## src/rtl/raster_scanner_if.sv

```systemverilog
// Handshake-free bundle between the raster scanner and the video path.
// The scanner is the master; display/ROM logic consumes it as slave.
interface raster_scanner_if #(
    parameter int CW     = 10,
    parameter int ADDR_W = 12
);
    logic              i_en;
    logic [CW-1:0]     i_img_x0;
    logic [CW-1:0]     i_img_y0;
    logic [CW-1:0]     o_x;
    logic [CW-1:0]     o_y;
    logic              o_active;
    logic              o_hsync;
    logic              o_vsync;
    logic              o_frame_start;
    logic              o_line_end;
    logic              o_in_img;
    logic [ADDR_W-1:0] o_img_addr;

    modport master (
        input  i_en, i_img_x0, i_img_y0,
        output o_x, o_y, o_active, o_hsync, o_vsync,
        output o_frame_start, o_line_end, o_in_img, o_img_addr
    );

    modport slave (
        output i_en, i_img_x0, i_img_y0,
        input  o_x, o_y, o_active, o_hsync, o_vsync,
        input  o_frame_start, o_line_end, o_in_img, o_img_addr
    );
endinterface

```

## src/rtl/raster_scanner.sv

```systemverilog
// Free-running raster counters with sync flags and a movable image window.
// Flags are computed from the next count so they register with it.
module raster_scanner #(
    parameter int H_ACTIVE = 640,
    parameter int H_FP     = 16,
    parameter int H_SYNC   = 96,
    parameter int H_BP     = 48,
    parameter int V_ACTIVE = 480,
    parameter int V_FP     = 10,
    parameter int V_SYNC   = 2,
    parameter int V_BP     = 33,
    parameter bit HS_POL   = 1'b0,
    parameter bit VS_POL   = 1'b0,
    parameter int IMG_W    = 64,
    parameter int IMG_H    = 64,
    parameter int CW       = 10,
    parameter int ADDR_W   = 12
) (
    input logic clk,
    input logic rst,
    raster_scanner_if.master bus
);
    localparam int H_TOTAL = H_ACTIVE + H_FP + H_SYNC + H_BP;
    localparam int V_TOTAL = V_ACTIVE + V_FP + V_SYNC + V_BP;

    localparam logic [CW-1:0] H_LAST = CW'(H_TOTAL - 1);
    localparam logic [CW-1:0] V_LAST = CW'(V_TOTAL - 1);
    localparam logic [CW-1:0] C_ONE  = CW'(1);

    localparam logic [CW:0] H_ACT = (CW+1)'(H_ACTIVE);
    localparam logic [CW:0] V_ACT = (CW+1)'(V_ACTIVE);
    localparam logic [CW:0] HS_LO = (CW+1)'(H_ACTIVE + H_FP);
    localparam logic [CW:0] HS_HI = (CW+1)'(H_ACTIVE + H_FP + H_SYNC);
    localparam logic [CW:0] VS_LO = (CW+1)'(V_ACTIVE + V_FP);
    localparam logic [CW:0] VS_HI = (CW+1)'(V_ACTIVE + V_FP + V_SYNC);
    localparam logic [CW:0] IW    = (CW+1)'(IMG_W);
    localparam logic [CW:0] IH    = (CW+1)'(IMG_H);

    localparam logic [ADDR_W-1:0] ROW_STEP = ADDR_W'(IMG_W);
    localparam logic [ADDR_W-1:0] A_ONE    = ADDR_W'(1);

    logic [CW-1:0]     r_x, r_y, r_x0, r_y0;
    logic [ADDR_W-1:0] r_rowbase, r_addr;
    logic              r_active, r_hsync, r_vsync;
    logic              r_fs, r_le, r_in_img;

    logic              w_hwrap, w_fwrap, w_img_row;
    logic [CW-1:0]     w_nx, w_ny, w_nx0, w_ny0;
    logic [CW:0]       w_ex, w_ey, w_ex0, w_ey0;
    logic              w_nact, w_nin, w_nhs, w_nvs;
    logic [ADDR_W-1:0] w_nrow, w_naddr;

    always_comb begin
        w_hwrap = (r_x == H_LAST);
        w_fwrap = w_hwrap && (r_y == V_LAST);
        w_nx    = w_hwrap ? '0 : r_x + C_ONE;
        w_ny    = r_y;
        if (w_hwrap)
            w_ny = w_fwrap ? '0 : r_y + C_ONE;
        w_nx0   = w_fwrap ? bus.i_img_x0 : r_x0;
        w_ny0   = w_fwrap ? bus.i_img_y0 : r_y0;

        // One extra bit so a window past the edge clips instead of wrapping
        w_ex    = {1'b0, w_nx};
        w_ey    = {1'b0, w_ny};
        w_ex0   = {1'b0, w_nx0};
        w_ey0   = {1'b0, w_ny0};

        w_nact  = (w_ex < H_ACT) && (w_ey < V_ACT);
        w_nin   = w_nact
               && (w_ex >= w_ex0) && (w_ex < w_ex0 + IW)
               && (w_ey >= w_ey0) && (w_ey < w_ey0 + IH);
        w_nhs   = (w_ex >= HS_LO) && (w_ex < HS_HI);
        w_nvs   = (w_ey >= VS_LO) && (w_ey < VS_HI);

        w_img_row = ({1'b0, r_y} >= {1'b0, r_y0})
                 && ({1'b0, r_y} < {1'b0, r_y0} + IH);
        w_nrow  = r_rowbase;
        if (w_fwrap)
            w_nrow = '0;
        else if (w_hwrap && w_img_row)
            w_nrow = r_rowbase + ROW_STEP;

        // Row start reloads from the row base, otherwise step by one
        w_naddr = '0;
        if (w_nin)
            w_naddr = r_in_img ? r_addr + A_ONE : w_nrow;
    end

    always_ff @(posedge clk or posedge rst) begin
        if (rst) begin
            r_x       <= '0;
            r_y       <= '0;
            r_x0      <= '0;
            r_y0      <= '0;
            r_rowbase <= '0;
            r_addr    <= '0;
            r_active  <= 1'b1;
            r_hsync   <= ~HS_POL;
            r_vsync   <= ~VS_POL;
            r_fs      <= 1'b1;
            r_le      <= 1'b0;
            r_in_img  <= 1'b1;
        end else if (bus.i_en) begin
            r_x       <= w_nx;
            r_y       <= w_ny;
            r_x0      <= w_nx0;
            r_y0      <= w_ny0;
            r_rowbase <= w_nrow;
            r_addr    <= w_naddr;
            r_active  <= w_nact;
            r_hsync   <= w_nhs ? HS_POL : ~HS_POL;
            r_vsync   <= w_nvs ? VS_POL : ~VS_POL;
            r_fs      <= (w_nx == '0) && (w_ny == '0);
            r_le      <= (w_nx == H_LAST);
            r_in_img  <= w_nin;
        end
    end

    assign bus.o_x           = r_x;
    assign bus.o_y           = r_y;
    assign bus.o_active      = r_active;
    assign bus.o_hsync       = r_hsync;
    assign bus.o_vsync       = r_vsync;
    assign bus.o_frame_start = r_fs;
    assign bus.o_line_end    = r_le;
    assign bus.o_in_img      = r_in_img;
    assign bus.o_img_addr    = r_addr;
endmodule

```

## src/flat_wrapper.sv

```systemverilog
// flat-port wrapper written by rule: the top's interface ports become plain ports
module raster_scanner_flat 
#(
    parameter int H_ACTIVE = 640,
    parameter int H_FP     = 16,
    parameter int H_SYNC   = 96,
    parameter int H_BP     = 48,
    parameter int V_ACTIVE = 480,
    parameter int V_FP     = 10,
    parameter int V_SYNC   = 2,
    parameter int V_BP     = 33,
    parameter bit HS_POL   = 1'b0,
    parameter bit VS_POL   = 1'b0,
    parameter int IMG_W    = 64,
    parameter int IMG_H    = 64,
    parameter int CW       = 10,
    parameter int ADDR_W   = 12
)
  (clk, rst, bus_i_en, bus_i_img_x0, bus_i_img_y0, bus_o_x, bus_o_y, bus_o_active, bus_o_hsync, bus_o_vsync, bus_o_frame_start, bus_o_line_end, bus_o_in_img, bus_o_img_addr);
  raster_scanner_if #(.CW(CW), .ADDR_W(ADDR_W)) bus_i ();
  input logic clk;
  input logic rst;
  input wire logic [$bits(bus_i.i_en)-1:0] bus_i_en;
  input wire logic [$bits(bus_i.i_img_x0)-1:0] bus_i_img_x0;
  input wire logic [$bits(bus_i.i_img_y0)-1:0] bus_i_img_y0;
  output wire logic [$bits(bus_i.o_x)-1:0] bus_o_x;
  output wire logic [$bits(bus_i.o_y)-1:0] bus_o_y;
  output wire logic [$bits(bus_i.o_active)-1:0] bus_o_active;
  output wire logic [$bits(bus_i.o_hsync)-1:0] bus_o_hsync;
  output wire logic [$bits(bus_i.o_vsync)-1:0] bus_o_vsync;
  output wire logic [$bits(bus_i.o_frame_start)-1:0] bus_o_frame_start;
  output wire logic [$bits(bus_i.o_line_end)-1:0] bus_o_line_end;
  output wire logic [$bits(bus_i.o_in_img)-1:0] bus_o_in_img;
  output wire logic [$bits(bus_i.o_img_addr)-1:0] bus_o_img_addr;
  assign bus_i.i_en = bus_i_en;
  assign bus_i.i_img_x0 = bus_i_img_x0;
  assign bus_i.i_img_y0 = bus_i_img_y0;
  assign bus_o_x = bus_i.o_x;
  assign bus_o_y = bus_i.o_y;
  assign bus_o_active = bus_i.o_active;
  assign bus_o_hsync = bus_i.o_hsync;
  assign bus_o_vsync = bus_i.o_vsync;
  assign bus_o_frame_start = bus_i.o_frame_start;
  assign bus_o_line_end = bus_i.o_line_end;
  assign bus_o_in_img = bus_i.o_in_img;
  assign bus_o_img_addr = bus_i.o_img_addr;
  raster_scanner #(.H_ACTIVE(H_ACTIVE), .H_FP(H_FP), .H_SYNC(H_SYNC), .H_BP(H_BP), .V_ACTIVE(V_ACTIVE), .V_FP(V_FP), .V_SYNC(V_SYNC), .V_BP(V_BP), .HS_POL(HS_POL), .VS_POL(VS_POL), .IMG_W(IMG_W), .IMG_H(IMG_H), .CW(CW), .ADDR_W(ADDR_W)) u_core (.clk(clk), .rst(rst), .bus(bus_i));
endmodule
```

## config.mk

```make
export PLATFORM = asap7
export DESIGN_NAME = raster_scanner_flat
export DESIGN_NICKNAME = d
export VERILOG_FILES = /design/src/rtl/raster_scanner_if.sv /design/src/rtl/raster_scanner.sv /design/src/flat_wrapper.sv
export SDC_FILE = /design/constraint.sdc
export NUM_CORES = 1
export LEC_CHECK = 0
export ABC_AREA = 1
export BUFFER_PORTS_ARGS = -buffer_cell BUFx2_ASAP7_75t_R
export CORE_ASPECT_RATIO = 1.2
export CORE_MARGIN = 1
export CORE_UTILIZATION = 30
export CORNER = BC
export CTS_CLUSTER_DIAMETER = 10
export CTS_CLUSTER_SIZE = 8
export DETAILED_ROUTE_END_ITERATION = 6
export SYNTH_ARGS = -nofsm -noshare
export SYNTH_HDL_FRONTEND = slang
export SYNTH_SLANG_ARGS = --single-unit
```

## constraint.sdc

```tcl
# times in ps, capacitances in fF
create_clock -name clk -period 820 [get_ports clk]
set_input_delay 82 -clock clk [delete_from_list [all_inputs] [get_ports clk]]
set_output_delay 82 -clock clk [all_outputs]
set_load 0.5 [all_outputs]
```

## asap7_excerpts/config.mk

```make
# Some lines of asap7/config.mk
# A value set with ?= is a default, which the design's own settings replace.
export DONT_USE_CELLS          = *x1p*_ASAP7* *xp*_ASAP7*
export DONT_USE_CELLS          += SDF* ICG*
export IO_PLACER_H             ?= M4
export IO_PLACER_V             ?= M5
export MIN_ROUTING_LAYER       ?= M2
export MIN_CLK_ROUTING_LAYER   ?= M4
export MAX_ROUTING_LAYER       ?= M7
```

## asap7_excerpts/tech.lef

```lef
# Some lines of asap7/lef/asap7_tech_1x_201209.lef
LAYER M1
  TYPE ROUTING ;
  DIRECTION VERTICAL ;
  PITCH 0.036 ;
  WIDTH 0.018 ;
END M1
LAYER M2
  TYPE ROUTING ;
  DIRECTION HORIZONTAL ;
  WIDTH 0.018 ;
  PITCH 0.045 0.036 ;
END M2
LAYER M3
  TYPE ROUTING ;
  DIRECTION VERTICAL ;
  PITCH 0.036 ;
  WIDTH 0.018 ;
END M3
LAYER M4
  TYPE ROUTING ;
  DIRECTION HORIZONTAL ;
  PITCH 0.048 ;
  WIDTH 0.024 ;
END M4
LAYER M5
  TYPE ROUTING ;
  DIRECTION VERTICAL ;
  PITCH 0.048 ;
  WIDTH 0.024 ;
END M5
LAYER M6
  TYPE ROUTING ;
  DIRECTION HORIZONTAL ;
  PITCH 0.064 ;
  WIDTH 0.032 ;
END M6
LAYER M7
  TYPE ROUTING ;
  DIRECTION VERTICAL ;
  PITCH 0.064 ;
  WIDTH 0.032 ;
  TYPE ROUTING ;
  DIRECTION VERTICAL ;
END M7
# Some lines of asap7/lef/asap7sc7p5t_28_R_1x_220121a.lef
SITE asap7sc7p5t
  CLASS CORE ;
  SIZE 0.054 BY 0.270 ;
END asap7sc7p5t
```

## asap7_excerpts/setRC.tcl

```tcl
# Some lines of asap7/setRC.tcl
# kohm/um and fF/um, for estimates until the routed wires are extracted.
set_layer_rc -layer M2 -resistance 4.62311E-02 -capacitance 1.84542E-01
set_layer_rc -layer M3 -resistance 3.63251E-02 -capacitance 1.53955E-01
set_layer_rc -layer M4 -resistance 2.03083E-02 -capacitance 1.89434E-01
set_layer_rc -layer M5 -resistance 1.93005E-02 -capacitance 1.71593E-01
set_layer_rc -layer M6 -resistance 1.18619E-02 -capacitance 1.76146E-01
set_layer_rc -layer M7 -resistance 1.25311E-02 -capacitance 1.47030E-01
set_wire_rc -signal -resistance 3.23151E-02 -capacitance 1.73323E-01
set_wire_rc -clock -resistance 5.13971E-02 -capacitance 1.44549E-01
```

## asap7_excerpts/cells.lib

```liberty
/* Parts of the Liberty data used for synthesis and timing (excerpt, values as in the source).
   Cells: for some kinds of gate, the type with the most total area after synthesis (run 1). Some
   cells of the worst setup path after synthesis (run 1) are included. Some of that path's arcs have
   their delay table, with only the index points near the path's slews and loads. The other tables
   are samples, cut to their first index points. Units and nominal conditions, the same in each
   file, are given once. Everything else is left out. */
/* asap7/lib/NLDM/asap7sc7p5t_INVBUF_RVT_FF_nldm_220122.lib.gz */
library (asap7sc7p5t_INVBUF_RVT_FF_nldm_211120) {
  delay_model : table_lookup;
  capacitive_load_unit (1,ff);
  leakage_power_unit : "1pW";
  time_unit : "1ps";
  voltage_unit : "1V";
  nom_temperature : 0;
  nom_voltage : 0.77;
  operating_conditions (PVT_0P77V_0C) {
    process : 1;
    temperature : 0;
    voltage : 0.77;
  }
  lu_table_template (delay_template_7x7_x1) {
    variable_1 : input_net_transition;
    variable_2 : total_output_net_capacitance;
  }
  cell (BUFx12f_ASAP7_75t_R) {
    area : 0.26244;
    pin (Y) {
      direction : output;
      function : "A";
      max_capacitance : 368.64;
      timing () {
        related_pin : "A";
        timing_sense : positive_unate;
        timing_type : combinational;
        cell_fall (delay_template_7x7_x1) {
          index_1 ("10, 20, 40, 80");
          index_2 ("5.76, 11.52, 23.04");
          values ( \
            "13.8548, 15.603, 18.5397", \
            "16.8647, 18.6264, 21.5805", \
            "21.2243, 23.0763, 26.1282", \
            "27.3667, 29.3252, 32.5475" \
          );
        }
      }
    }
    pin (A) {
      direction : input;
      capacitance : 2.60175;
    }
  }
}
/* asap7/lib/NLDM/asap7sc7p5t_OA_RVT_FF_nldm_211120.lib.gz */
library (asap7sc7p5t_OA_RVT_FF_nldm_211120) {
  lu_table_template (delay_template_7x7_x1) {
    variable_1 : input_net_transition;
    variable_2 : total_output_net_capacitance;
  }
  cell (OAI21x1_ASAP7_75t_R) {
    area : 0.11664;
    pin (Y) {
      direction : output;
      function : "(!A1 * !A2) + (!B)";
      max_capacitance : 46.08;
      timing () {
        related_pin : "A2";
        timing_sense : negative_unate;
        timing_type : combinational;
        cell_rise (delay_template_7x7_x1) {
          index_1 ("5, 10");
          index_2 ("0.72, 1.44, 2.88");
          values ( \
            "7.62249, 9.5004, 13.1941", \
            "8.79694, 10.7015, 14.4116" \
          );
        }
      }
    }
    pin (A1) {
      direction : input;
      capacitance : 1.23921;
    }
    pin (A2) {
      direction : input;
      capacitance : 1.07892;
    }
    pin (B) {
      direction : input;
      capacitance : 1.37889;
    }
  }
}
/* asap7/lib/NLDM/asap7sc7p5t_SIMPLE_RVT_FF_nldm_211120.lib.gz */
library (asap7sc7p5t_SIMPLE_RVT_FF_nldm_250407) {
  lu_table_template (delay_template_7x7) {
    variable_1 : input_net_transition;
    variable_2 : total_output_net_capacitance;
  }
  power_lut_template (power_template_7x7) {
    variable_1 : input_transition_time;
    variable_2 : total_output_net_capacitance;
  }
  cell (NAND2x1_ASAP7_75t_R) {
    area : 0.08748;
    cell_leakage_power : 73.0228;
    leakage_power () {
      value : 73.0228;
    }
    pin (Y) {
      direction : output;
      function : "(!A) + (!B)";
      max_capacitance : 46.08;
    }
    pin (A) {
      direction : input;
      capacitance : 1.07898;
    }
    pin (B) {
      direction : input;
      capacitance : 1.08055;
    }
  }
  cell (NAND2x2_ASAP7_75t_R) {
    area : 0.1458;
    pin (Y) {
      direction : output;
      function : "(!A) + (!B)";
      max_capacitance : 92.16;
      timing () {
        related_pin : "B";
        timing_sense : negative_unate;
        timing_type : combinational;
        cell_rise (delay_template_7x7) {
          index_1 ("10, 20");
          index_2 ("1.44, 2.88");
          values ( \
            "7.92297, 10.0419", \
            "10.1703, 12.9648" \
          );
        }
      }
    }
    pin (A) {
      direction : input;
      capacitance : 2.09909;
    }
    pin (B) {
      direction : input;
      capacitance : 2.22176;
    }
  }
  cell (NOR2x1_ASAP7_75t_R) {
    area : 0.08748;
    cell_leakage_power : 45.8729;
    leakage_power () {
      value : 45.8729;
    }
    pin (Y) {
      direction : output;
      function : "(!A * !B)";
      max_capacitance : 46.08;
      internal_power () {
        related_pin : "B";
        rise_power (power_template_7x7) {
          index_1 ("5, 10");
          index_2 ("0.72, 1.44, 2.88");
          values ( \
            "0.582777, 0.596245, 0.607077", \
            "0.567803, 0.578972, 0.593691" \
          );
        }
      }
    }
    pin (A) {
      direction : input;
      capacitance : 1.08944;
    }
    pin (B) {
      direction : input;
      capacitance : 1.10419;
    }
  }
  cell (NOR2x2_ASAP7_75t_R) {
    area : 0.1458;
    pin (Y) {
      direction : output;
      function : "(!A * !B)";
      max_capacitance : 92.16;
      timing () {
        related_pin : "B";
        timing_sense : negative_unate;
        timing_type : combinational;
        cell_rise (delay_template_7x7) {
          index_1 ("5, 10");
          index_2 ("1.44, 2.88, 5.76");
          values ( \
            "6.09016, 8.06951, 11.8775", \
            "7.48035, 9.57951, 13.4041" \
          );
        }
      }
    }
    pin (A) {
      direction : input;
      capacitance : 2.10831;
    }
    pin (B) {
      direction : input;
      capacitance : 2.22658;
    }
  }
  cell (NOR3x1_ASAP7_75t_R) {
    area : 0.16038;
    pin (Y) {
      direction : output;
      function : "(!A * !B * !C)";
      max_capacitance : 46.08;
      timing () {
        related_pin : "A";
        timing_sense : negative_unate;
        timing_type : combinational;
        cell_rise (delay_template_7x7) {
          index_1 ("5, 10, 20, 40");
          index_2 ("1.44, 2.88, 5.76");
          values ( \
            "8.56408, 12.4378, 19.9998", \
            "9.92119, 13.8058, 21.4021", \
            "12.2477, 16.7024, 24.3232", \
            "15.2238, 20.8781, 30.1026" \
          );
        }
      }
    }
    pin (A) {
      direction : input;
      capacitance : 1.43523;
    }
    pin (B) {
      direction : input;
      capacitance : 1.39649;
    }
    pin (C) {
      direction : input;
      capacitance : 1.3572;
    }
  }
}
/* asap7/lib/NLDM/asap7sc7p5t_SEQ_RVT_FF_nldm_220123.lib */
library (asap7sc7p5t_SEQ_RVT_FF_nldm_220123) {
  lu_table_template (delay_template_7x7) {
    variable_1 : input_net_transition;
    variable_2 : total_output_net_capacitance;
  }
  power_lut_template (passive_power_template_7x1) {
    variable_1 : input_transition_time;
  }
  cell (DFFASRHQNx1_ASAP7_75t_R) {
    area : 0.37908;
    leakage_power () {
      value : 190.671;
    }
    pin (QN) {
      direction : output;
      function : "IQN";
      max_capacitance : 46.08;
      timing () {
        related_pin : "CLK";
        timing_sense : non_unate;
        timing_type : rising_edge;
        cell_rise (delay_template_7x7) {
          index_1 ("5, 10");
          index_2 ("2.88, 5.76, 11.52");
          values ( \
            "46.3054, 55.9834, 72.4464", \
            "47.8334, 57.5094, 74.0094" \
          );
        }
      }
    }
    pin (CLK) {
      direction : input;
      capacitance : 0.503152;
      internal_power () {
        when : "(!D * !RESETN * !SETN * !QN)";
        rise_power (passive_power_template_7x1) {
          index_1 ("5, 10, 20");
          values ( \
            "0.3345, 0.32966, 0.324972" \
          );
        }
      }
    }
    pin (D) {
      direction : input;
      capacitance : 0.623429;
    }
    pin (RESETN) {
      direction : input;
      capacitance : 0.802909;
    }
    pin (SETN) {
      direction : input;
      capacitance : 1.16446;
    }
    ff (IQN,IQNN) {
      clear : "!SETN";
      clocked_on : "CLK";
      next_state : "!D";
      preset : "!RESETN";
    }
  }
}
```

* Word level (Yosys, flattened, before mapping)
Cells that the tools add are included.
** Storage, ports and cells
- Word-level logic and storage cells :: 58
- Output and inout bits :: 38
- Register bits after elaboration :: 70
- Input port bits :: 23
** Operators by class
- Mux-type cells :: 11
- $lt $le $gt $ge :: 12
- Equal/unequal tests :: 3
- Add/sub/neg operators :: 7
- Reductions and logical operators :: 13
** Operators with widths (number)
- two-way mux 10 bit :: 5
- two-way mux 12 bit :: 4
- adder 10 x 7 -> 11 bit, second input constant :: 3
- < comparator 10 x 11 -> 1 bit :: 3
- equality test 10 bit, second input constant :: 3
- >= comparator 10 bit :: 3
- adder 10 x 1 -> 10 bit, second input constant :: 2
- logical NOT 10 bit :: 2
- < comparator 10 bit, second input constant :: 2
- < comparator 10 x 9 -> 1 bit, second input constant :: 2
- adder 12 x 1 -> 12 bit, second input constant :: 1
- adder 12 x 7 -> 12 bit, second input constant :: 1
- logical AND 1 bit :: 11
- >= comparator 10 bit, second input constant :: 1
- >= comparator 10 x 9 -> 1 bit, second input constant :: 1
- two-way mux 1 bit :: 2

* Longest topological paths before layout
Gate-level depths: netlist (run 1).
- Depth after elaboration :: 11
- Depth in mapped cells :: 19
- Depth with buffers taken out :: 17

* Worst setup path after synthesis (run 1)
No wires, ideal clock.
- Path kind :: reg2reg
- Start point :: reg u_core.r_x[1], in the netlist u_core.bus.o_x[1]
- End point :: reg u_core.r_addr[0], in the netlist u_core.bus.o_img_addr[0]
- Cell stages (with the launch flop) :: 19
- Library setup time :: 15.2 ps
- Path slack :: 491.6 ps
- Required time :: 804.8 ps
- Data arrival time :: 313.3 ps
- Cells stage by stage :: DFFASRHQNx1 NOR2x2 NAND2x2 NOR2x2 NAND2x2 NOR2x2 BUFx12f NAND2x2 NAND2x2 NOR2x2 NOR2x2 NAND3x2 NOR2x1 NOR2x1 NOR2x1 NOR3x1 NAND2x2 BUFx12f OAI21x1
** Between the ends
- Word-level cells in the longest chain between the ends :: 11
- Elaborated cells between the ends (all ways) :: 26
- Classes of those cells :: add/sub: 3; order compare: 6; eq/ne: 1; mux: 9; reduce/logical: 7
** Ends and longest elaborated chain
- from (decl) :: line raster_scanner.sv:42 : logic [CW-1:0] r_x, r_y, r_x0, r_y0;
- from (signal assigned) :: line raster_scanner.sv:105 : r_x <= w_nx;
- parallel branches: the longest is 10 deep, another holds adder 10 x 7 -> 11 bit
- two-way mux 12 bit (*) :: line raster_scanner.sv:86 : if (w_nin)
- to (signal assigned) :: line raster_scanner.sv:110 : r_addr <= w_naddr;
- to (decl) :: line raster_scanner.sv:43 : logic [ADDR_W-1:0] r_rowbase, r_addr;
Mark *: on every way between the ends.
A chain may end at the register's enable or synchronous reset.

* The excerpt's cells in the synthesized netlist (run 1)
** Instances and area
- DFFASRHQNx1 :: number 70, total area 26.536 um2
- NOR2x1 :: number 137, total area 11.985 um2
- NAND2x1 :: number 118, total area 10.323 um2
- OAI21x1 :: number 69, total area 8.048 um2
- NOR3x1 :: number 13, total area 2.085 um2
- NAND2x2 :: number 12, total area 1.750 um2
- NOR2x2 :: number 10, total area 1.458 um2
- BUFx12f :: number 2, total area 0.525 um2
- other types (31) :: number 391, total area 37.689 um2
- all cells :: number 822, total area 100.398 um2

* Slew, load and delay along the worst setup path after synthesis (run 1)
No wires, ideal clock.
** Start of the path
- Path kind :: reg2reg
- Clock arrival at the launching flip-flop :: 0.0 ps
** Arcs
- DFFASRHQNx1 :: arc CLK to QN, edge in and out rise to rise, input transition 0.0 ps, fanout 4, output load 5.03 fF, arc delay 52.0 ps, arrival at the output 52.0 ps
- NOR2x2 :: arc B to Y, edge in and out rise to fall, input transition 39.7 ps, fanout 5, output load 5.56 fF, arc delay 19.7 ps, arrival at the output 71.7 ps
- NAND2x2 :: arc A to Y, edge in and out fall to rise, input transition 23.3 ps, fanout 4, output load 5.06 fF, arc delay 18.7 ps, arrival at the output 90.4 ps
- NOR2x2 :: arc B to Y, edge in and out rise to fall, input transition 23.2 ps, fanout 5, output load 6.26 fF, arc delay 17.1 ps, arrival at the output 107.5 ps
- NAND2x2 :: arc A to Y, edge in and out fall to rise, input transition 20.9 ps, fanout 9, output load 11.05 fF, arc delay 26.2 ps, arrival at the output 133.7 ps
- NOR2x2 :: arc B to Y, edge in and out rise to fall, input transition 39.6 ps, fanout 5, output load 8.06 fF, arc delay 23.5 ps, arrival at the output 157.1 ps
- BUFx12f :: arc A to Y, edge in and out fall to fall, input transition 30.4 ps, fanout 10, output load 12.82 fF, arc delay 21.3 ps, arrival at the output 178.4 ps
- NAND2x2 :: arc B to Y, edge in and out fall to rise, input transition 10.7 ps, fanout 1, output load 2.22 fF, arc delay 9.3 ps, arrival at the output 187.7 ps
- NAND2x2 :: arc B to Y, edge in and out rise to fall, input transition 10.9 ps, fanout 1, output load 2.22 fF, arc delay 7.5 ps, arrival at the output 195.2 ps
- NOR2x2 :: arc B to Y, edge in and out fall to rise, input transition 10.0 ps, fanout 3, output load 3.99 fF, arc delay 11.0 ps, arrival at the output 206.2 ps
- NOR2x2 :: arc B to Y, edge in and out rise to fall, input transition 16.2 ps, fanout 1, output load 2.52 fF, arc delay 10.1 ps, arrival at the output 216.3 ps
- NAND3x2 :: arc C to Y, edge in and out fall to rise, input transition 12.9 ps, fanout 2, output load 2.34 fF, arc delay 15.0 ps, arrival at the output 231.2 ps
- NOR2x1 :: arc B to Y, edge in and out rise to fall, input transition 18.1 ps, fanout 1, output load 1.10 fF, arc delay 9.8 ps, arrival at the output 241.0 ps
- NOR2x1 :: arc B to Y, edge in and out fall to rise, input transition 11.4 ps, fanout 1, output load 1.05 fF, arc delay 8.6 ps, arrival at the output 249.6 ps
- NOR2x1 :: arc A to Y, edge in and out rise to fall, input transition 11.0 ps, fanout 1, output load 1.43 fF, arc delay 10.5 ps, arrival at the output 260.2 ps
- NOR3x1 :: arc A to Y, edge in and out fall to rise, input transition 12.3 ps, fanout 1, output load 2.22 fF, arc delay 12.6 ps, arrival at the output 272.8 ps
- NAND2x2 :: arc B to Y, edge in and out rise to fall, input transition 19.7 ps, fanout 4, output load 5.83 fF, arc delay 14.0 ps, arrival at the output 286.8 ps
- BUFx12f :: arc A to Y, edge in and out fall to fall, input transition 18.7 ps, fanout 10, output load 11.09 fF, arc delay 18.1 ps, arrival at the output 304.8 ps
- OAI21x1 :: arc A2 to Y, edge in and out fall to rise, input transition 9.4 ps, fanout 1, output load 0.62 fF, arc delay 8.4 ps, arrival at the output 313.3 ps
** At the end point
- Data arrival time :: 313.3 ps
- Required time :: 804.8 ps
- Path slack :: 491.6 ps

==> metrics, run 1 <==
Tot GR Track Use=6.946%; Clock Root Buffer=BUFx4; total length of routed M3 wires=1186 um; most area-hungry cell type in the Yosys netlist=DFFASRHQNx1; setup total negative slack=0 ps; Final Max Slew Viols=0; power density over the cells=5042 nW/um2; clock-pin transition on the worst setup and hold timing paths=19 ps; Critical Path RT=855 ps; M2 routed wirelength after detailed routing=935 um; sequential-to-total area share from yosys stat=26.43%; placement row count=73; input/output buffers=60; static leakage=58.72 nW; slew margin rel.=18.81%; FF-to-FF End=u_core.bus.o_img_addr[7]; Synth Cell Area=100.4 um2; nature of the critical path startpoint=primary input; average routed wire per standard cell=2.150 um; type of the worst min-delay path=in2async; vias per cell=6.614; M4 wire length=158 um; share of Yosys cell area claimed by the top area cell type=26.43%; largest buffer count on any clock path=2; first-pass GRT wire length=3558 um; clock network latency to the later pin of the worst-skew pair=49 ps; final cycle utilization of the critical path=57.26%; fill cell instance count of the final layout=1684; Die Ht=22.04 um; count of routing violations after the opening detailed-route iteration=147; number of nets with antenna violations after routing=0; number of distinct library cells after synthesis=39; final RePlAce weighted congestion=0.5598; number of nets in the finished design=950; run status=complete, no violations; synth top area cells=DFFASRHQNx1 26%, NOR2x1 12%, NAND2x1 10%; Setup Crit Path Kind=in2reg; worst ir drop on vdd=1.250 mV; Initial Util=30.63%; Final min period=469.5 ps; data arrival time at the worst-slack endpoint=505 ps; most instantiated flip-flop cell in the synthesis netlist=DFFASRHQNx1; via count of the first global-routing pass=6490; total I/O pin count=61; Mapped Avg Cell Area=0.1221 um2; endpoints failing setup=0; antenna cell count=0; signed area change from the synthesized netlist to the final layout=10.02%; Die X-Extent=18.70 um; number of warnings reported in the yosys synthesis log=1; setup repair bufs after CTS=0; most frequent cell after synthesis=NOR2x1; unrepaired setup endpoints after global routing=false; number of clock sinks seen by CTS=70; proportion of register bits with asynchronous set or reset after synthesis=100.0%; number of hold violations in the final report=0; maximum capacitance violations=0; total overflow reported by the global router=0; final core area utilization=33.70%; count of TritonRoute iterations in the first routing pass=3; most frequent cells after synthesis=137 x NOR2x1, 118 x NAND2x1, 103 x INVx1; proportion of layout cells with a drive suffix above 1=19.44%; Max Clock Freq=2130 MHz; clock tree from TritonCTS=done; largest net degree at the start of global routing=61; post-CTS sizing=0; via count=7123; cell depth of the worst flop-to-flop path=16; routed wire length=2316 um; Worst Skew=3.170 ps; DRC violation count after routing=0; placeable core region=327.8 um2; number of clock buffers inserted by TritonCTS=9; count of state elements after synthesis=70; startpoint of the lowest-slack register-to-register path=u_core.bus.o_x[9]; cell count after synthesis=822; placed wire-length estimate=1813 um; number of H-tree levels=3; transition at the pin with the smallest max-transition slack=259.8 ps; cts-stage hold buffer count=0; kind of end point of the critical path=register; setup slack of the most critical reg-to-reg path=371 ps; CP Max Fanout=60; Die ar.=412.1 um2
state kept, by name, indices dropped and copies added (netlist names):
name,count
u_core.bus.o_active,1
u_core.bus.o_frame_start,1
u_core.bus.o_hsync,1
u_core.bus.o_img_addr,12
u_core.bus.o_in_img,1
u_core.bus.o_line_end,1
u_core.bus.o_vsync,1
u_core.bus.o_x,10
u_core.bus.o_y,10
u_core.r_rowbase,12
u_core.r_x0,10
u_core.r_y0,10
metal layers:
metal / vias up / global-route usage [%]
M7: - / 0
M4: 43 / 1.552
M2: 4022 / 16.34
M1: 2770 / -
M6: 0 / 0
M3: 286 / 14.51
M5: 2 / 1.219
critical path, stage by stage:
cell and delay (ps):
BUFx2 71, INVx1 124, NOR2x1 142, INVx1 43
OA21x2 24
metrics by stage:
step | power (mW) | cells | hold WS, ps | worst slack, ps | instance area [um2]
floorplan | 0.4213 | 891 | 37.59 | 491.6 | 103.4
global placement | 0.4542 | 1062 | 41.17 | 302.3 | 108.6
detailed placement | 0.4554 | 1062 | 41.11 | 299.6 | 108.6
CTS | 0.5597 | 1077 | 39.55 | 348.3 | 110.5
global route | 0.5788 | 1077 | 37.74 | 331.3 | 110.5
finish | 0.5570 | 1077 | 40.54 | 350.5 | 110.5
cells in the final DEF (no fill, tap or decap), types with 6 or more instances in the layout:
cell type / count
DFFASRHQNx1: 70
AO21x1: 60
MAJx2: 7
AND4x1: 6
AND3x1: 9
AND2x2: 19
NAND2x1: 118
NAND2x2: 12
XOR2x2: 19
NOR2x1: 137
INVx2: 7
INVx1: 102
NOR3x1: 13
OA21x2: 13
BUFx4: 9
OAI21x1: 69
NOR2x2: 10
BUFx2: 60
TIEHIx1: 70
NAND3x1: 32
AOI21x1: 47
AOI22x1: 6
kinds of logic after synthesis:
logic type | after synthesis | synth area share (%)
AOI/OAI and AO/OA | 202 | 21.86
xor gates and xnor gates | 24 | 3.834
adders and majority gates | 7 | 0.9149
buffers and inverters | 148 | 8.641
DFF | 70 | 26.43
other | 1 | 0.04357
and+or+nand+nor | 370 | 38.28
where the power goes:
group / internal, mW / switching, mW
Combinational: 0.118 / 0.178
Clock: 0.0532 / 0.0516
Sequential: 0.118 / 0.0377
Total: 0.289 / 0.268
worst max path at each step:
stage | startpoint | endpoint | slack (ps) | depth (start not counted)
detailed placement | bus_i_en | u_core.r_x0[0] | 300 | 5
CTS | bus_i_en | u_core.r_y0[0] | 348 | 5
floorplan | u_core.bus.o_x[1] | u_core.bus.o_img_addr[0] | 492 | 18
global placement | bus_i_en | u_core.r_y0[0] | 302 | 5
global route | bus_i_en | u_core.r_x0[0] | 331 | 5
finish | bus_i_en | u_core.r_y0[0] | 350 | 5
final cells by class:
cell class / count / area (um2) / share of cell area, %
clock buffers: 12 / 1.618 / 1.465
repair buffers: 61 / 4.461 / 4.039
well taps: 146 / 4.257 / 3.854
inverters: 112 / 5.103 / 4.620
multi-input cells: 603 / 65.14 / 58.98
clock inverters: 3 / 0.2770 / 0.2508
tie cells: 70 / 3.062 / 2.772
flip-flops and latches: 70 / 26.54 / 24.02
Note: power is estimated with default switching activity, not from simulation.
==> inputs of run 2 (changes only) <==
==> constraint.sdc (replaced) <==
# times in ps, capacitances in fF
create_clock -name clk -period 440 [get_ports clk]
set_input_delay 44 -clock clk [delete_from_list [all_inputs] [get_ports clk]]
set_output_delay 44 -clock clk [all_outputs]
set_load 0.5 [all_outputs]
==> run 2 against run 1 <==
Compared with the run above: count of clock-buffer cells in the layout fell by 1; utilization rose by 0.31 points; clock power rose by 78%; worst hold slack got worse by 33 ps; power rose by 86%; worst setup slack got worse by 310 ps; critical path type is now reg2reg; critical endpoint is now u_core.bus.o_img_addr[11]; largest power group unchanged.
==> metrics, run 2 (synthesis gave the netlist of run 1 again) <==
run status=complete, no violations (unchanged); sequential share of power=27.0% (was 28.0%); Die Ht=22.04 um (unchanged); cell depth of the worst flop-to-flop path=16 (unchanged); proportion of layout cells with a drive suffix above 1=20.55% (was 19.44%); Tot GR Track Use=7.090% (was 6.946%); number of clock sinks seen by CTS=70 (unchanged); via count=7189 (was 7123); Worst Setup Slack, final=36.01 ps (was 350.5 ps); end point of the most critical hold path=u_core.r_y0[9]; PnR Total Power=1.035 mW (was 0.5570 mW); cell-by-cell trace of the critical path=NOR2x2, NAND2x2, NOR2x2, NAND2x2, NOR2x2, NAND2x2, NAND2x2, INVx1, OAI21x1, NAND2x1, NAND2x1, NAND3x1, OAI21x1, AOI21x1, NAND2x2, OAI21x1 (was BUFx2, INVx1, NOR2x1, INVx1, OA21x2); first-pass GRT wire length=3630 um (was 3558 um); setup total negative slack=0 ps (unchanged); internal power summed over all cells=0.5305 mW (was 0.2893 mW); Max Clock Freq=2475 MHz; setup repair bufs after CTS=0 (unchanged); most used cells in the layout excluding fill and tap cells=137 x NOR2x1, 118 x NAND2x1, 102 x INVx1 (unchanged); largest net degree at the start of global routing=60 (was 61); clock-pin transition on the worst setup and hold timing paths=20 ps (was 19 ps); unrepaired setup endpoints after global routing=false (unchanged); relative contribution of the clock network to total power=18.1% (was 18.8%); largest buffer count on any clock path=2 (unchanged); nature of the critical path startpoint=register (was primary input); static leakage=59.96 nW (was 58.72 nW); number of hold violations in the final report=0 (unchanged); power density over the cells=9281 nW/um2 (was 5042 nW/um2); number of nets in the finished design=962 (was 950); final cycle utilization of the critical path=91.82%; kind of end point of the critical path=register (unchanged); leading cell type in the layout, fill and taps excluded=NOR2x1 (unchanged); Clock Root Buffer=BUFx4 (unchanged); portion of total power attributed to combinational logic=54.9% (was 53.1%); startpoint of the lowest-slack register-to-register path=u_core.bus.o_x[0] (was u_core.bus.o_x[9]); cell type with the highest occurrence count on the critical path=NAND2x2 (was INVx1); Initial Util=30.63% (unchanged); via count of the first global-routing pass=6528 (was 6490); setup slack at placement=44.47 ps (was 299.6 ps); setup slack of the most critical reg-to-reg path=36 ps (was 371 ps); CP delay by family, top=simple AND/OR/NAND/NOR gates (was buffers and inverters); endpoints failing setup=0 (unchanged); Setup Crit Path Kind=reg2reg (was in2reg); CP Max Fanout=14 (was 60); antenna cell count=0 (unchanged); switching power share of the total=48.71% (was 48.04%); data arrival time at the worst-slack endpoint=439 ps (was 505 ps); clock tree from TritonCTS=done (unchanged); post-layout instance area=111.5 um2 (was 110.5 um2); routed wire length=2363 um (was 2316 um); cts-stage hold buffer count=0 (unchanged); Max stage delay cell, worst path=DFFASRHQNx1 (was NOR2x1); DRC violation count after routing=0 (unchanged); vias per cell=6.595 (was 6.614); CP max stage delay=64 ps (was 142 ps); Worst Hold Path Cells=2; total I/O pin count=61 (unchanged); number of H-tree levels=3 (unchanged); Die ar.=412.1 um2 (unchanged); count of routing violations after the opening detailed-route iteration=134 (was 147); final RePlAce weighted congestion=0.5827 (was 0.5598); slew margin rel.=34.87% (was 18.81%); placeable core region=327.8 um2 (unchanged); average routed wire per standard cell=2.168 um (was 2.150 um); Final Max Slew Viols=0 (unchanged); count of TritonRoute iterations in the first routing pass=3 (unchanged); worst hold start=bus_i_img_y0[9]; Net Sw Power=0.5040 mW (was 0.2676 mW); Worst Skew=3.875 ps (was 3.170 ps); placed wire-length estimate=1905 um (was 1813 um); WP buf/inv=1 (was 3); Critical Path RT=475 ps (was 855 ps); clock network latency to the later pin of the worst-skew pair=50 ps (was 49 ps); input/output buffers=60 (unchanged); Die X-Extent=18.70 um (unchanged); post-CTS sizing=0 (unchanged); FF-to-FF End=u_core.bus.o_img_addr[11] (was u_core.bus.o_img_addr[7]); signed area change from the synthesized netlist to the final layout=11.02% (was 10.02%); fill cell instance count of the final layout=1621 (was 1684); number of nets with antenna violations after routing=0 (unchanged); transition at the pin with the smallest max-transition slack=208.4 ps (was 259.8 ps); placement row count=73 (unchanged); number of clock buffers inserted by TritonCTS=9 (unchanged); worst ir drop on vdd=2.268 mV (was 1.250 mV); maximum capacitance violations=0 (unchanged); type of the worst min-delay path=in2reg (was in2async); placed cell areas=109.6 um2 (was 108.6 um2); final core area utilization=34.00% (was 33.70%); Final min period=404.0 ps; total overflow reported by the global router=0 (unchanged)
## run 2: cell types whose count changed in the layout (fill, tap and decap cells not counted), sizes merged
cell	change
BUF	+11
INV	+2
## run 2: final cells by class
type | instances | area, um2 | share of cell area (%)
Clock buffer | 11 | 1.385 | 1.243
Clock inverter | 5 | 0.4666 | 0.4186
Inverter | 112 | 5.103 | 4.578
Multi-Input combinational cell | 603 | 65.14 | 58.44
Sequential cell | 70 | 26.54 | 23.81
Tap cell | 146 | 4.257 | 3.819
Tie cell | 70 | 3.062 | 2.747
Timing Repair Buffer | 73 | 5.511 | 4.944
## run 2: worst max path at each step
stage | from | end | cells past startpoint
floorplan | u_core.bus.o_x[1] | u_core.bus.o_img_addr[0] | 18
global placement | u_core.bus.o_x[0] | u_core.bus.o_img_addr[11] | 16
detailed placement | u_core.bus.o_x[0] | u_core.bus.o_img_addr[11] | 16
CTS | u_core.bus.o_x[0] | u_core.bus.o_img_addr[8] | 16
global route | u_core.bus.o_x[0] | u_core.bus.o_img_addr[11] | 16
finish | u_core.bus.o_x[0] | u_core.bus.o_img_addr[11] | 16
## run 2: per-layer routing
metal / track usage [%] / routed length (um)
M2: 16.66 / 971
M3: 14.73 / 1201
M4: 1.705 / 155
M5: 1.249 / 34
M6: 0 / 0
M7: 0 / 0
## run 2: power by group through the flow
stage                     Sequential, mW  Clock, mW  Combinational, mW
after detailed placement           0.285          0              0.568
after CTS                          0.280      0.190              0.570
final                              0.280      0.187              0.567
after global placement             0.284          0              0.568
after floorplan                    0.252          0              0.533
after global routing               0.283      0.198              0.596
## run 2: through the flow
step                      instances  hold slack (ps)
after floorplan                 891            37.59
after global placement         1074            39.07
after detailed placement       1074            39.56
after CTS                      1090            5.592
after global routing           1090            3.933
final                          1090            7.077
==> inputs of run 3 (changes only) <==
--- a/config.mk
+++ b/config.mk
@@ -14,6 +14,7 @@
 export CTS_CLUSTER_DIAMETER = 10
 export CTS_CLUSTER_SIZE = 8
 export DETAILED_ROUTE_END_ITERATION = 6
+export REMOVE_ABC_BUFFERS = 1
 export SYNTH_ARGS = -nofsm -noshare
 export SYNTH_HDL_FRONTEND = slang
 export SYNTH_SLANG_ARGS = --single-unit
==> run 3 against run 2 <==
Compared with the run above: critical path depth stayed put; count of clock-buffer cells in the layout did not move; worst setup slack improved by 1.6 ps; flip-flop and latch count unchanged; critical path type unchanged; highest routed layer unchanged.
==> metrics, run 3 (synthesis gave the netlist of run 1 again) <==
Critical Path RT=474 ps (was 475 ps); Worst Hold Path Cells=2 (unchanged); placement row count=73 (unchanged); setup repair bufs after CTS=0 (unchanged); post-CTS sizing=0 (unchanged); data arrival time at the worst-slack endpoint=437 ps (was 439 ps); setup total negative slack=0 ps (unchanged); placed wire-length estimate=1839 um (was 1905 um); fill cell instance count of the final layout=1606 (was 1621); Die X-Extent=18.70 um (unchanged); placeable core region=327.8 um2 (unchanged); cell depth of the worst flop-to-flop path=16 (unchanged); cell-by-cell trace of the critical path=NOR2x2, NAND2x2, NOR2x2, NAND2x2, NOR2x2, NAND2x2, NAND2x2, INVx1, OAI21x1, NAND2x1, NAND2x1, NAND3x1, OAI21x1, AOI21x1, NAND2x2, OAI21x1 (unchanged); Max stage delay cell, worst path=DFFASRHQNx1 (unchanged); clock network latency to the later pin of the worst-skew pair=49 ps (was 50 ps); largest net degree at the start of global routing=59 (was 60); kind of end point of the critical path=register (unchanged); antenna cell count=0 (unchanged); number of H-tree levels=3 (unchanged); total I/O pin count=61 (unchanged); Clock Root Buffer=BUFx4 (unchanged); most used cells in the layout excluding fill and tap cells=137 x NOR2x1, 118 x NAND2x1, 102 x INVx1 (unchanged); DRC violation count after routing=0 (unchanged); Tot GR Track Use=6.978% (was 7.090%); vias per cell=6.728 (was 6.595); maximum capacitance violations=0 (unchanged); endpoints failing setup=0 (unchanged); input/output buffers=60 (unchanged); final cycle utilization of the critical path=91.44% (was 91.82%); startpoint of the lowest-slack register-to-register path=u_core.bus.o_x[0] (unchanged); CP Max Fanout=14 (unchanged); start point of the critical path=u_core.bus.o_x[0] (unchanged); number of nets with antenna violations after routing=0 (unchanged); via count=7340 (was 7189); final RePlAce weighted congestion=0.5653 (was 0.5827); static leakage=59.90 nW (was 59.96 nW); type of the worst min-delay path=in2reg (unchanged); cell type with the highest occurrence count on the critical path=NAND2x2 (unchanged); nature of the critical path startpoint=register (unchanged); average routed wire per standard cell=2.148 um (was 2.168 um); transition at the pin with the smallest max-transition slack=153.3 ps (was 208.4 ps); via count of the first global-routing pass=6587 (was 6528); count of routing violations after the opening detailed-route iteration=128 (was 134); largest buffer count on any clock path=2 (unchanged); total overflow reported by the global router=0 (unchanged); first-pass GRT wire length=3574 um (was 3630 um); Final Max Slew Viols=0 (unchanged); number of hold violations in the final report=0 (unchanged); clock-pin transition on the worst setup and hold timing paths=19 ps (was 20 ps); Final min period=402.3 ps (was 404.0 ps); slew margin rel.=52.08% (was 34.87%); power density over the cells=9158 nW/um2 (was 9281 nW/um2); Die Ht=22.04 um (unchanged); leading cell type in the layout, fill and taps excluded=NOR2x1 (unchanged); Setup Crit Path Kind=reg2reg (unchanged); run status=complete, no violations (unchanged); worst hold start=bus_i_img_y0[9] (unchanged); routed wire length=2344 um (was 2363 um); signed area change from the synthesized netlist to the final layout=10.96% (was 11.02%); CP max stage delay=64 ps (about the same); Max Clock Freq=2485 MHz (was 2475 MHz); proportion of layout cells with a drive suffix above 1=20.63% (was 20.55%); number of cells in the design after placement=1075 (was 1074); number of clock buffers inserted by TritonCTS=9 (unchanged); cts-stage hold buffer count=0 (unchanged); Initial Util=30.63% (unchanged); Die ar.=412.1 um2 (unchanged); non-filler instance count after layout=1091 (was 1090); number of clock sinks seen by CTS=70 (unchanged); unrepaired setup endpoints after global routing=false (unchanged); count of TritonRoute iterations in the first routing pass=3 (unchanged); number of nets in the finished design=963 (was 962); clock tree from TritonCTS=done (unchanged); worst ir drop on vdd=2.958 mV (was 2.268 mV); Worst Skew=3.841 ps (was 3.875 ps)
-- run 3: changes by cell type in the layout (fill, tap and decap cells not counted), sizes merged --
| cell | previous run | this run |
|---|---|---|
| BUF | 84 | 85 |
-- run 3: cell type report --
| type | count | area, um2 | area share, % |
|---|---|---|---|
| timing repair buffer | 74 | 5.599 | 5.026 |
| tie | 70 | 3.062 | 2.748 |
| multi-input combinational | 603 | 65.14 | 58.47 |
| sequential | 70 | 26.54 | 23.82 |
| inverter | 112 | 5.103 | 4.581 |
| clock buffer | 11 | 1.327 | 1.191 |
| clock inverter | 5 | 0.3791 | 0.3403 |
| tap | 146 | 4.257 | 3.821 |
-- run 3: stage by stage --
| step | cell area [um2] | util, % | setup WS, ps | hold slack [ps] | total power [mW] |
|---|---|---|---|---|---|
| floorplan | 99.83 | - | 62.68 | 37.42 | 0.7558 |
| global placement | 109.7 | 33.46 | 52.82 | 40.29 | 0.8496 |
| detailed placement | 109.7 | 33.46 | 47.43 | 40.61 | 0.8513 |
| CTS | 111.4 | 33.98 | 43.65 | 5.725 | 1.026 |
| global route | 111.4 | 33.98 | 21.65 | 4.133 | 1.060 |
| finish | 111.4 | 33.98 | 37.65 | 7.089 | 1.020 |
-- run 3: worst paths after layout --
check	slack (ps)	to
min in group asynchronous	27	u_core.r_y0[1]
setup reg to reg	38	u_core.bus.o_img_addr[2]
hold reg to reg	41	u_core.bus.o_active
setup / recovery	38	u_core.bus.o_img_addr[2]
hold / removal	7	u_core.r_y0[9]
max in group asynchronous	329	u_core.r_rowbase[10]
-- run 3: routing by layer --
metal | wire length (um) | up-vias | part of all wire [%] | GRT usage (%)
M4 | 175 | 30 | 7.5 | 1.772
M5 | 35 | 0 | 1.5 | 1.180
M6 | 0 | 0 | 0 | 0
M2 | 905 | 4200 | 39 | 15.77
M1 | - | 2796 | - | -
M3 | 1227 | 314 | 52 | 14.98
M7 | 0 | - | 0 | 0
-- run 3: power by group --
group	switching [mW]	internal [mW]	total, mW
clock network	0.0948	0.0802	0.175
logic	0.344	0.223	0.567
registers	0.0577	0.221	0.278
total	0.496	0.524	1.02
-- run 3: worst max-delay path, delay by kind of cell (launching register included) --
| kind | cells | cell delay (ps) |
|---|---|---|
| AND/OR/NAND/NOR | 11 | 239 |
| AO/OA/AOI/OAI | 4 | 50 |
| flip-flops | 1 | 64 |
| buffers and inverters | 1 | 17 |
